## src/rtl/counter_seq_pkg.sv

```systemverilog
// Shared types for the counter command sequencer: command opcodes and FSM states.
package counter_seq_pkg;

    typedef enum logic [1:0] {OP_LOAD, OP_UP, OP_DOWN, OP_HOLD} cmd_op_e;
    typedef enum logic [1:0] {S_IDLE, S_LOAD, S_RUN, S_HOLD} seq_state_e;

endpackage

```

## src/rtl/counter_cmd_sequencer.sv

```systemverilog
// Command sequencer ahead of an 8-bit up/down counter: turns LOAD/UP/DOWN/HOLD
// commands into registered ld_en/en/updwn/datain strobes and reports completion.
module counter_cmd_sequencer
    import counter_seq_pkg::*;
#(
    parameter int WIDTH = 8,
    parameter int LEN_W = 8
) (
    input  logic             clk,
    input  logic             rst,
    input  logic             cmd_valid,
    output logic             cmd_ready,
    input  logic [1:0]       cmd_op,
    input  logic [WIDTH-1:0] cmd_arg,
    input  logic [LEN_W-1:0] cmd_len,
    input  logic             abort,
    output logic             ld_en,
    output logic             updwn,
    output logic             en,
    output logic [WIDTH-1:0] datain,
    output logic             busy,
    output logic             done,
    output logic             aborted
);

    seq_state_e       state_reg, state_next;
    logic [LEN_W-1:0] rem_reg, rem_next;
    logic             ld_en_reg, ld_en_next;
    logic             en_reg, en_next;
    logic             updwn_reg, updwn_next;
    logic [WIDTH-1:0] datain_reg, datain_next;
    logic             done_reg, done_next;
    logic             aborted_reg, aborted_next;
    cmd_op_e          op;

    assign op = cmd_op_e'(cmd_op);

    always_comb begin
        state_next   = state_reg;
        rem_next     = rem_reg;
        ld_en_next   = 1'b0;
        en_next      = 1'b0;
        updwn_next   = updwn_reg;
        datain_next  = datain_reg;
        done_next    = 1'b0;
        aborted_next = 1'b0;
        case (state_reg)
            S_IDLE: begin
                if (cmd_valid) begin
                    rem_next = cmd_len;
                    case (op)
                        OP_LOAD: begin
                            state_next  = S_LOAD;
                            ld_en_next  = 1'b1;
                            datain_next = cmd_arg;
                        end
                        OP_UP, OP_DOWN: begin
                            state_next = S_RUN;
                            updwn_next = (op == OP_UP);
                            en_next    = (cmd_len != '0);
                            done_next  = (cmd_len == '0);
                        end
                        default: begin
                            state_next = S_HOLD;
                            done_next  = (cmd_len == '0);
                        end
                    endcase
                end
            end
            S_LOAD: begin
                state_next   = S_IDLE;
                aborted_next = abort;
                done_next    = ~abort;
            end
            default: begin
                // rem==0 only for a zero-length command already signalling done,
                // so abort can no longer affect it.
                if (rem_reg == '0) begin
                    state_next = S_IDLE;
                end else if (abort) begin
                    state_next   = S_IDLE;
                    aborted_next = 1'b1;
                end else if (rem_reg == LEN_W'(1)) begin
                    state_next = S_IDLE;
                    done_next  = 1'b1;
                end else begin
                    rem_next = rem_reg - LEN_W'(1);
                    en_next  = (state_reg == S_RUN);
                end
            end
        endcase
    end

    always_ff @(posedge clk or posedge rst) begin
        if (rst) begin
            state_reg   <= S_IDLE;
            rem_reg     <= '0;
            ld_en_reg   <= 1'b0;
            en_reg      <= 1'b0;
            updwn_reg   <= 1'b0;
            datain_reg  <= '0;
            done_reg    <= 1'b0;
            aborted_reg <= 1'b0;
        end else begin
            state_reg   <= state_next;
            rem_reg     <= rem_next;
            ld_en_reg   <= ld_en_next;
            en_reg      <= en_next;
            updwn_reg   <= updwn_next;
            datain_reg  <= datain_next;
            done_reg    <= done_next;
            aborted_reg <= aborted_next;
        end
    end

    assign cmd_ready = (state_reg == S_IDLE);
    assign busy      = (state_reg != S_IDLE);
    assign ld_en     = ld_en_reg;
    assign en        = en_reg;
    assign updwn     = updwn_reg;
    assign datain    = datain_reg;
    assign done      = done_reg;
    assign aborted   = aborted_reg;

endmodule

```

## config.mk

```make
export PLATFORM = ihp-sg13g2
export DESIGN_NAME = counter_cmd_sequencer
export DESIGN_NICKNAME = d
export VERILOG_FILES = /design/src/rtl/counter_seq_pkg.sv /design/src/rtl/counter_cmd_sequencer.sv
export SDC_FILE = /design/constraint.sdc
export NUM_CORES = 1
export LEC_CHECK = 0
export ABC_CLOCK_PERIOD_IN_PS = 2000
export BUFFER_PORTS_ARGS = -buffer_cell sg13g2_buf_1
export CAP_MARGIN = 20
export CORE_ASPECT_RATIO = 1.75
export CORE_MARGIN = 22
export CORE_UTILIZATION = 30
export CTS_CLUSTER_DIAMETER = 60
export DETAILED_ROUTE_END_ITERATION = 8
export GPL_TIMING_DRIVEN = 0
export HOLD_SLACK_MARGIN = 0.12
export SKIP_CTS_REPAIR_TIMING = 1
export SYNTH_ARGS = -nofsm -noshare
export SYNTH_HDL_FRONTEND = slang
export SYNTH_SLANG_ARGS = --single-unit
```

## constraint.sdc

```tcl
create_clock -name clk -period 2 [get_ports clk]
set_input_delay 0 -clock clk [delete_from_list [all_inputs] [get_ports clk]]
set_output_delay 0 -clock clk [all_outputs]
set_load 0.005 [all_outputs]
```

==> summary.txt, run 1 <==
Hold path
  – Hold Crit Class: in2reg

Layout
  – Fin area: 0.00295 sq mm
  – N_diodes: 0
  – Non-Filler Instances: ~190
  – Fraction of layout cells with a size suffix above 1: 0.0833
  – Commonest non-fill, non-tap cells in the layout: buf_1, dfrbpq_1, dlygate4sd3_1
  – Commonest non-fill, non-tap cell in the layout: buf_1
  – Nets@finish: 215
  – Area Growth Syn to Fin: 33.9%
  – Fin util: 0.418

CTS
  – Clk Latency, worst-skew pair: approximately 190 ps
  – CTS Root Cell: buf_4
  – CTS max path bufs: 2
  – TritonCTS clock tree: built
  – Clk sink count: 23
  – Num CTS Buffers: 5
  – Clock transition at path regs: 50 ps
  – Htree depth: 2

Timing
  – Final setup viols: 0
  – Fin crit period: 1570 ps
  – Skew final: 8.41 ps
  – Worst Max-Slew Pin Slew: 347 ps
  – RSZ-0062 raised after global routing: false
  – Final Hold Fails: 0
  – Crit share post-route: 0.786
  – FMAX: 0.636 GHz
  – Setup TNS Final: 0 ps
  – Max Slew Vio Count: 0
  – Slew HR: 0.862
  – Max-fanout violation count: 0

Worst setup path
  – Crit-path slowest cell: dlygate4sd3_1
  – Kind of critical path: reg2reg
  – CP startpoint kind: flip-flop
  – Worst EP required: 2080 ps
  – Worst EP arrival: 1650 ps
  – Worst path cell trace: nor4_2 -> a21oi_2 -> buf_4 -> buf_1 -> a221oi_1 -> nor2_1 -> dlygate4sd3_1
  – Bufs and invs on worst path: 3
  – CP Max Fanout: 8
  – CP top delay family: buffers and inverters
  – Max incr delay on CP: 370 ps
  – Worst Setup End Kind: flip-flop

Placement
  – DP Wirelength: between 3 and 4 mm
  – Placed inst area: 0.00253 sq mm
  – Cells after DPL: roughly 170
  – Number of port buffers: 36
  – GPL Wtd Cong: 0.529

Floorplan
  – Initial Util: 0.312
  – Die H: 157 um
  – Die area: about 0.017 sq mm
  – Die X: 109 um
  – I/O pin count: 37
  – Row cnt: 29
  – Core Box Area: 0.00705 sq mm
  – Well Taps: 0

Flow run
  – Total of max-cap violations: 0

Route
  – Routed vias/inst: 5.94
  – Residual DRC: 0
  – Drt pass-1 iters: 4
  – Post-Route WL: 4.90 mm
  – Post-DR wirelength/cell: 25.5 um
  – DR iter-0 viols: between 50 and 60
  – Via count: ~1,100
  – Post-DRT Antenna Nets: 0

Global routing
  – Initial antenna violation count: 0
  – Vias in the first global route: between 1,000 and 1,500
  – Total GRT Usage: 0.0392
  – First-pass GRT wire length: 6.98 mm
  – Largest net degree at the start of global routing: 9
  – Overflow left after global routing: 0

Synthesis
  – Cells after synthesis: 120
  – Syn avg cell area: between 15 and 20 sq um
  – Share of Yosys cell area claimed by the top area cell type: 0.512
  – Syn_nets: 142
  – Post-Syn Area: 0.00220 sq mm
  – Yosys warnings: 1
  – Synth cell types: 30
  – Post-synth top area cell: dfrbpq_1
  – Synthesis-stage register bit count: 23
  – Top cells by area, synth: dfrbpq_1, mux2_1, o21ai_1
  – Register area share after synthesis: 0.512

Pwr
  – Lkg Pwr: 274 nW
  – Power Density: between 500 and 600 mW/mm^2
  – VDD IR-drop max: 2590 uV

Status
  – Outcome: finished, final reports clean
==> cell type report <==
cell class,instances,area (sq um)
repair buffers,66,670
fillers,440,4100
multi-input cells,82,900
plain buffers,6,127
flip-flops and latches,23,1130
clock inverters,1,5.44
clock buffers,5,72.6
inverters,9,49.0
==> Yosys cell counts <==
cell type	n
o21ai_1	15
a21o_1	4
and4_1	1
nor2b_1	1
a221oi_1	3
or4_1	1
nand4_1	3
nand3_1	3
nor2_2	1
xor2_1	1
and3_1	1
or4_2	1
mux2_1	8
nor4_2	2
or2_1	1
nand3b_1	1
buf_8	1
dfrbpq_1	23
nand2_1	5
inv_1	9
a21oi_2	1
nor4_1	2
nand2b_1	4
and2_1	1
buf_16	1
nor3_1	5
a21oi_1	5
buf_4	4
a22oi_1	3
nor2_1	9
==> worst min-delay path: cells and delay by family <==
family          cells  cell delay [ps]
xor+xnor            1              100
buf+inv             1               80
simple gates        1               50
compound gates      1               40
==> cell families after synthesis <==
group                     share of synthesized area
and+or+nand+nor                               0.189
AOI/OAI and AO/OA                             0.147
DFF                                           0.512
buffers and inverters                        0.0799
muxes                                        0.0659
xor gates and xnor gates                    0.00659
==> worst paths after layout <==
path | from | end | slack [ps] | cells after the start
max | rem_reg[4] | rem_reg[4] | 430 | 7
min in group asynchronous | rst | state_reg[0] | 390 | 3
max reg2reg | rem_reg[4] | rem_reg[4] | 430 | 7
min reg2reg | datain[1] | datain[1] | 320 | 1
min | cmd_op[1] | en | 120 | 4
max in group asynchronous | rst | datain[2] | 780 | 6
==> routing by layer <==
layer	track usage	vias to the layer above	wire length (um)	share of wire
Metal3	0.0506	33	1920	0.39
Metal1	-	594	-	-
Metal5	0	-	0	0
Metal2	0.116	514	2810	0.57
Metal4	0	0	170	0.035
==> power by group <==
group / switching [mW] / internal, mW
Clock: 0.0998 / 0.0937
Sequential: 0.0828 / 0.821
Combinational: 0.172 / 0.223
Total: 0.355 / 1.14
==> through the flow <==
| stage | hold slack [ps] | setup WS (ps) | power (mW) |
|---|---|---|---|
| 3_5_place_dp | 196 | 806 | 1.28 |
| 5_1_grt | 131 | 345 | 1.57 |
| 6_report | 119 | 428 | 1.49 |
| 4_1_cts | -4.86 | 791 | 1.47 |
| 3_3_place_gp | 192 | 954 | 1.26 |
| 2_1_floorplan | 90.5 | 1090 | 1.14 |
(Power assumes the default switching activity.)
==> run 2: changes to the inputs <==
--- a/config.mk
+++ b/config.mk
@@ -5,7 +5,7 @@
 export SDC_FILE = /design/constraint.sdc
 export NUM_CORES = 1
 export LEC_CHECK = 0
-export ABC_CLOCK_PERIOD_IN_PS = 2000
+export ABC_CLOCK_PERIOD_IN_PS = 1400
 export BUFFER_PORTS_ARGS = -buffer_cell sg13g2_buf_1
 export CAP_MARGIN = 20
 export CORE_ASPECT_RATIO = 1.75
==> constraint.sdc (replaced) <==
create_clock -name clk -period 1.4 [get_ports clk]
set_input_delay 0 -clock clk [delete_from_list [all_inputs] [get_ports clk]]
set_output_delay 0 -clock clk [all_outputs]
set_load 0.005 [all_outputs]
==> run 2 against run 1 <==
  * Register-to-register slack got worse by 280 ps
  * Power rose by 42%
  * Count of clock-buffer cells in the layout stayed put
  * Critical endpoint is now updwn
  * Largest cell class unchanged
==> summary.txt, run 2 (synthesis gave the netlist of run 1 again) <==
Layout
  – Fraction of layout cells with a size suffix above 1: 0.0833
  – Area Growth Syn to Fin: 33.9%
  – N_diodes: 0
  – Commonest non-fill, non-tap cell in the layout: buf_1
  – Fin util: 0.418
  – Fin area: 0.00295 sq mm
  – Nets@finish: 215
  – Non-Filler Instances: 192
  – Fillers: 444
  – Commonest non-fill, non-tap cells in the layout: buf_1, dfrbpq_1, dlygate4sd3_1

CTS
  – Htree depth: 2
  – Clock transition at path regs: 40 ps
  – CTS max path bufs: 2
  – Clk Latency, worst-skew pair: approximately 190 ps
  – TritonCTS clock tree: built
  – CTS Root Cell: buf_4
  – Clk sink count: 23
  – Num CTS Buffers: 5

Timing
  – Final hold slack: 119 ps
  – Setup TNS Final: 0 ps
  – Skew final: about 8.0 ps
  – Max Slew Vio Count: 0
  – Slew HR: 0.861
  – Crit share post-route: 0.894
  – Final WS setup: 149 ps
  – Final setup viols: 0
  – FMAX: 0.799 GHz
  – Worst Max-Slew Pin Slew: approximately 350 ps
  – Max-fanout violation count: 0
  – Fin crit period: 1250 ps
  – RSZ-0062 raised after global routing: false
  – Final Hold Fails: 0

Flow run
  – Total of max-cap violations: 0

Pwr
  – P_int: 1.62 mW
  – Sw Ratio: 0.238
  – Lkg Pwr: 273 nW
  – Clock share of power: 0.130
  – Power Density: 719 mW/mm^2
  – Combinational Power Share: 0.262
  – Overall Power: between 2 and 2.5 mW
  – VDD IR-drop max: 3710 uV
  – Seq pwr share: 0.608
  – Net switching power: 505 uW

Global routing
  – Largest net degree at the start of global routing: 9
  – First-pass GRT wire length: 6.98 mm
  – Vias in the first global route: 1,019
  – Overflow left after global routing: 0
  – Initial antenna violation count: 0
  – Total GRT Usage: 0.0392

Route
  – Post-DR wirelength/cell: between 20 and 30 um
  – DR iter-0 viols: 83
  – Post-DRT Antenna Nets: 0
  – Residual DRC: 0
  – Routed vias/inst: 5.89
  – Post-Route WL: between 4 and 5 mm
  – Via count: 1,130
  – Drt pass-1 iters: 4

Floorplan
  – Core Box Area: around 0.0071 sq mm
  – Initial Util: 0.312
  – Row cnt: 29
  – Die H: 157 um
  – Die area: about 0.017 sq mm
  – I/O pin count: 37
  – Die X: 109 um
  – Well Taps: 0

Placement
  – DP Wirelength: approximately 3.8 mm
  – Cells after DPL: 165
  – GPL Wtd Cong: 0.529
  – Number of port buffers: 36
  – Setup WS pre-CTS: 206 ps
  – Placed inst area: around 0.0025 sq mm

Status
  – Outcome: finished, final reports clean

Worst setup path
  – Worst EP required: 1480 ps
  – Worst Setup End Kind: flip-flop
  – CP Max Fanout: 6
  – CP startpoint kind: flip-flop
  – Worst EP arrival: 1330 ps
  – Kind of critical path: reg2reg

Hold path
  – Hold Crit Class: in2reg
## run 2: cell counts in the layout (fill, tap and decap cells not counted)
No cell type changed its count.
## run 2: path summary, 6_finish.rpt
kind                            cells past startpoint            to  slack [ps]    startpoint
worst max-delay path                                7         updwn         150  state_reg[1]
worst min-delay path                                4            en         120     cmd_op[1]
worst max register to register                      7         updwn         150  state_reg[1]
worst min register to register                      1     datain[1]         320     datain[1]
max in group asynchronous                           6     datain[2]         180           rst
min in group asynchronous                           3  state_reg[0]         390           rst
## run 2: worst max-delay path, cell delays in order (launching register included)
cell and delay (ps):
dfrbpq_1 230, nor2_2 90, inv_1 50, nor2_1 120
buf_8 110, a21oi_1 60, a21o_1 110, dlygate4sd3_1 370
## run 2: layout make-up
| type | count | area (sq um) | share of cell area |
|---|---|---|---|
| sequential | 23 | 1130 | 0.382 |
| inverter | 9 | 49.0 | 0.0166 |
| clock inverter | 1 | 5.44 | 0.00185 |
| clock buffer | 5 | 72.6 | 0.0246 |
| timing repair buffer | 66 | 670 | 0.227 |
| buffer | 6 | 127 | 0.0431 |
| multi-input combinational | 82 | 900 | 0.305 |
## run 2: per-layer routing
layer	track usage	vias to the layer above	wire, um
Metal1	-	593	-
Metal2	0.116	510	2860
Metal5	0	-	0
Metal3	0.0506	27	1910
Metal4	0	0	118
## run 2: power by group through the flow
stage          registers [mW]  logic [mW]  clock network (mW)
4_1_cts                  1.29       0.527               0.284
3_3_place_gp             1.30       0.500                   0
6_report                 1.29       0.556               0.276
2_1_floorplan            1.28       0.347                   0
5_1_grt                  1.31       0.615               0.304
3_5_place_dp             1.30       0.524                   0
==> run 3: changes to the inputs <==
--- a/config.mk
+++ b/config.mk
@@ -15,6 +15,7 @@
 export DETAILED_ROUTE_END_ITERATION = 8
 export GPL_TIMING_DRIVEN = 0
 export HOLD_SLACK_MARGIN = 0.12
+export PLACE_DENSITY = 0.61
 export SKIP_CTS_REPAIR_TIMING = 1
 export SYNTH_ARGS = -nofsm -noshare
 export SYNTH_HDL_FRONTEND = slang
==> run 3 against run 2 <==
  * First-iteration DRC count up 3.6%
  * Via count down 1.4%
  * Count of clock-buffer cells in the layout unchanged
  * Critical endpoint unchanged
  * Combinational power about the same
==> summary.txt, run 3 (synthesis gave the netlist of run 1 again) <==
CTS
  – CTS Root Cell: buf_4
  – Num CTS Buffers: 5
  – TritonCTS clock tree: built
  – Clk sink count: 23
  – Clk Latency, worst-skew pair: roughly 190 ps
  – Htree depth: 2
  – CTS max path bufs: 2
  – Clock transition at path regs: 40 ps

Timing
  – Worst Max-Slew Pin Slew: 317 ps
  – Max Slew Vio Count: 0
  – Setup TNS Final: 0 ps
  – Final WS setup: 127 ps
  – Crit share post-route: 0.909
  – RSZ-0062 raised after global routing: false
  – Final Hold Fails: 0
  – Max-fanout violation count: 0
  – Slew HR: 0.873
  – Final setup viols: 0
  – Skew final: 4.22 ps
  – Fin crit period: 1270 ps
  – FMAX: 0.786 GHz

Status
  – Outcome: finished, final reports clean

Global routing
  – First-pass GRT wire length: 7.18 mm
  – Largest net degree at the start of global routing: 9
  – Initial antenna violation count: 0
  – Total GRT Usage: 0.0402
  – Vias in the first global route: 1,081
  – Overflow left after global routing: 0

Layout
  – Fraction of layout cells with a size suffix above 1: 0.0842
  – Commonest non-fill, non-tap cell in the layout: buf_1
  – Area Growth Syn to Fin: 32.5%
  – Fillers: 437
  – Nets@finish: 213
  – FF/Latch Area: 0.00113 sq mm
  – Commonest non-fill, non-tap cells in the layout: buf_1, dfrbpq_1, dlygate4sd3_1
  – N_diodes: 0
  – Multi-input logic area: 900 sq um

Route
  – WL Metal3: 1.80 mm
  – Post-DRT Antenna Nets: 0
  – Drt pass-1 iters: 4
  – Via count: 1,114
  – DR iter-0 viols: between 80 and 90
  – Routed vias/inst: 5.86
  – Routed Metal2 length: 2.84 mm
  – Metal4 wire length: roughly 220 um
  – Post-DR wirelength/cell: 25.6 um
  – Residual DRC: 0
  – Post-Route WL: 4.87 mm

Worst setup path
  – R2R depth: 7
  – CP startpoint kind: flip-flop
  – FF-to-FF setup slack: 130 ps
  – Worst Setup End Kind: flip-flop
  – RR Endpoint: updwn
  – Kind of critical path: reg2reg
  – Worst EP required: roughly 1500 ps
  – Crit. Startpoint: state_reg[1]
  – Worst r2r src: state_reg[1]
  – Worst EP arrival: 1350 ps
  – Critical Path End: updwn
  – CP Max Fanout: 6

Hold path
  – Hold Crit Class: in2reg

Placement
  – Setup WS pre-CTS: 189 ps
  – GPL Wtd Cong: around 0.53
  – Number of port buffers: 36
  – DP Wirelength: roughly 3.9 mm

Pwr
  – VDD IR-drop max: ~4400 uV
  – Lkg Pwr: 276 nW
  – Power Density: 730 mW/mm^2

Flow run
  – Total of max-cap violations: 0

Floorplan
  – Die X: between 100 and 150 um
  – Die area: 0.0171 sq mm
  – Core Box Area: 0.00705 sq mm
  – Initial Util: 0.312
  – Die H: 157 um
  – Well Taps: 0
  – Row cnt: 29
  – I/O pin count: 37
==> run 3: cell type report <==
type,count,share of cell area
flip-flops and latches,23,0.386
inverters,9,0.0168
clock inverters,1,0.00187
clock buffers,5,0.0249
plain buffers,6,0.0435
multi-input cells,82,0.308
repair buffers,64,0.218
==> run 3: critical path: stages (launching register included) <==
cell and delay, ps:
dfrbpq_1 230, nor2_2 90, inv_1 60, nor2_1 140
buf_8 110, a21oi_1 60, a21o_1 110, dlygate4sd3_1 370
==> run 3: power breakdown <==
group	internal, mW	total [mW]	switching (mW)
logic	0.307	0.557	0.251
registers	1.17	1.29	0.120
clock network	0.134	0.279	0.145
total	1.61	2.13	0.516
==> run 3: through the flow <==
step / power [mW] / hold WS (ps) / area, sq um / util / instances
3_5_place_dp: 1.84 / 195 / 2530 / 0.359 / 165
2_1_floorplan: 1.63 / 90.5 / 2200 / - / 120
3_3_place_gp: 1.80 / 193 / 2460 / 0.349 / 156
5_1_grt: 2.24 / 132 / 2920 / 0.414 / 190
6_report: 2.13 / 113 / 2920 / 0.414 / 190
4_1_cts: 2.12 / -7.23 / 2610 / 0.370 / 171
==> run 3: how the worst min path moves through the flow <==
stage	from	end	slack [ps]	cells past startpoint
detailed placement	cmd_arg[3]	datain[3]	190	2
CTS	abort	aborted	-7	2
global route	cmd_op[1]	en	130	4
global placement	cmd_arg[4]	datain[4]	190	2
floorplan	abort	aborted	90	1
finish	cmd_op[1]	en	110	4
==> run 3: layer usage <==
metal,vias to the layer above,share of wire,GRT usage
Metal3,28,0.37,0.0504
Metal5,-,0,0
Metal4,0,0.046,0
Metal1,592,-,-
Metal2,494,0.58,0.122
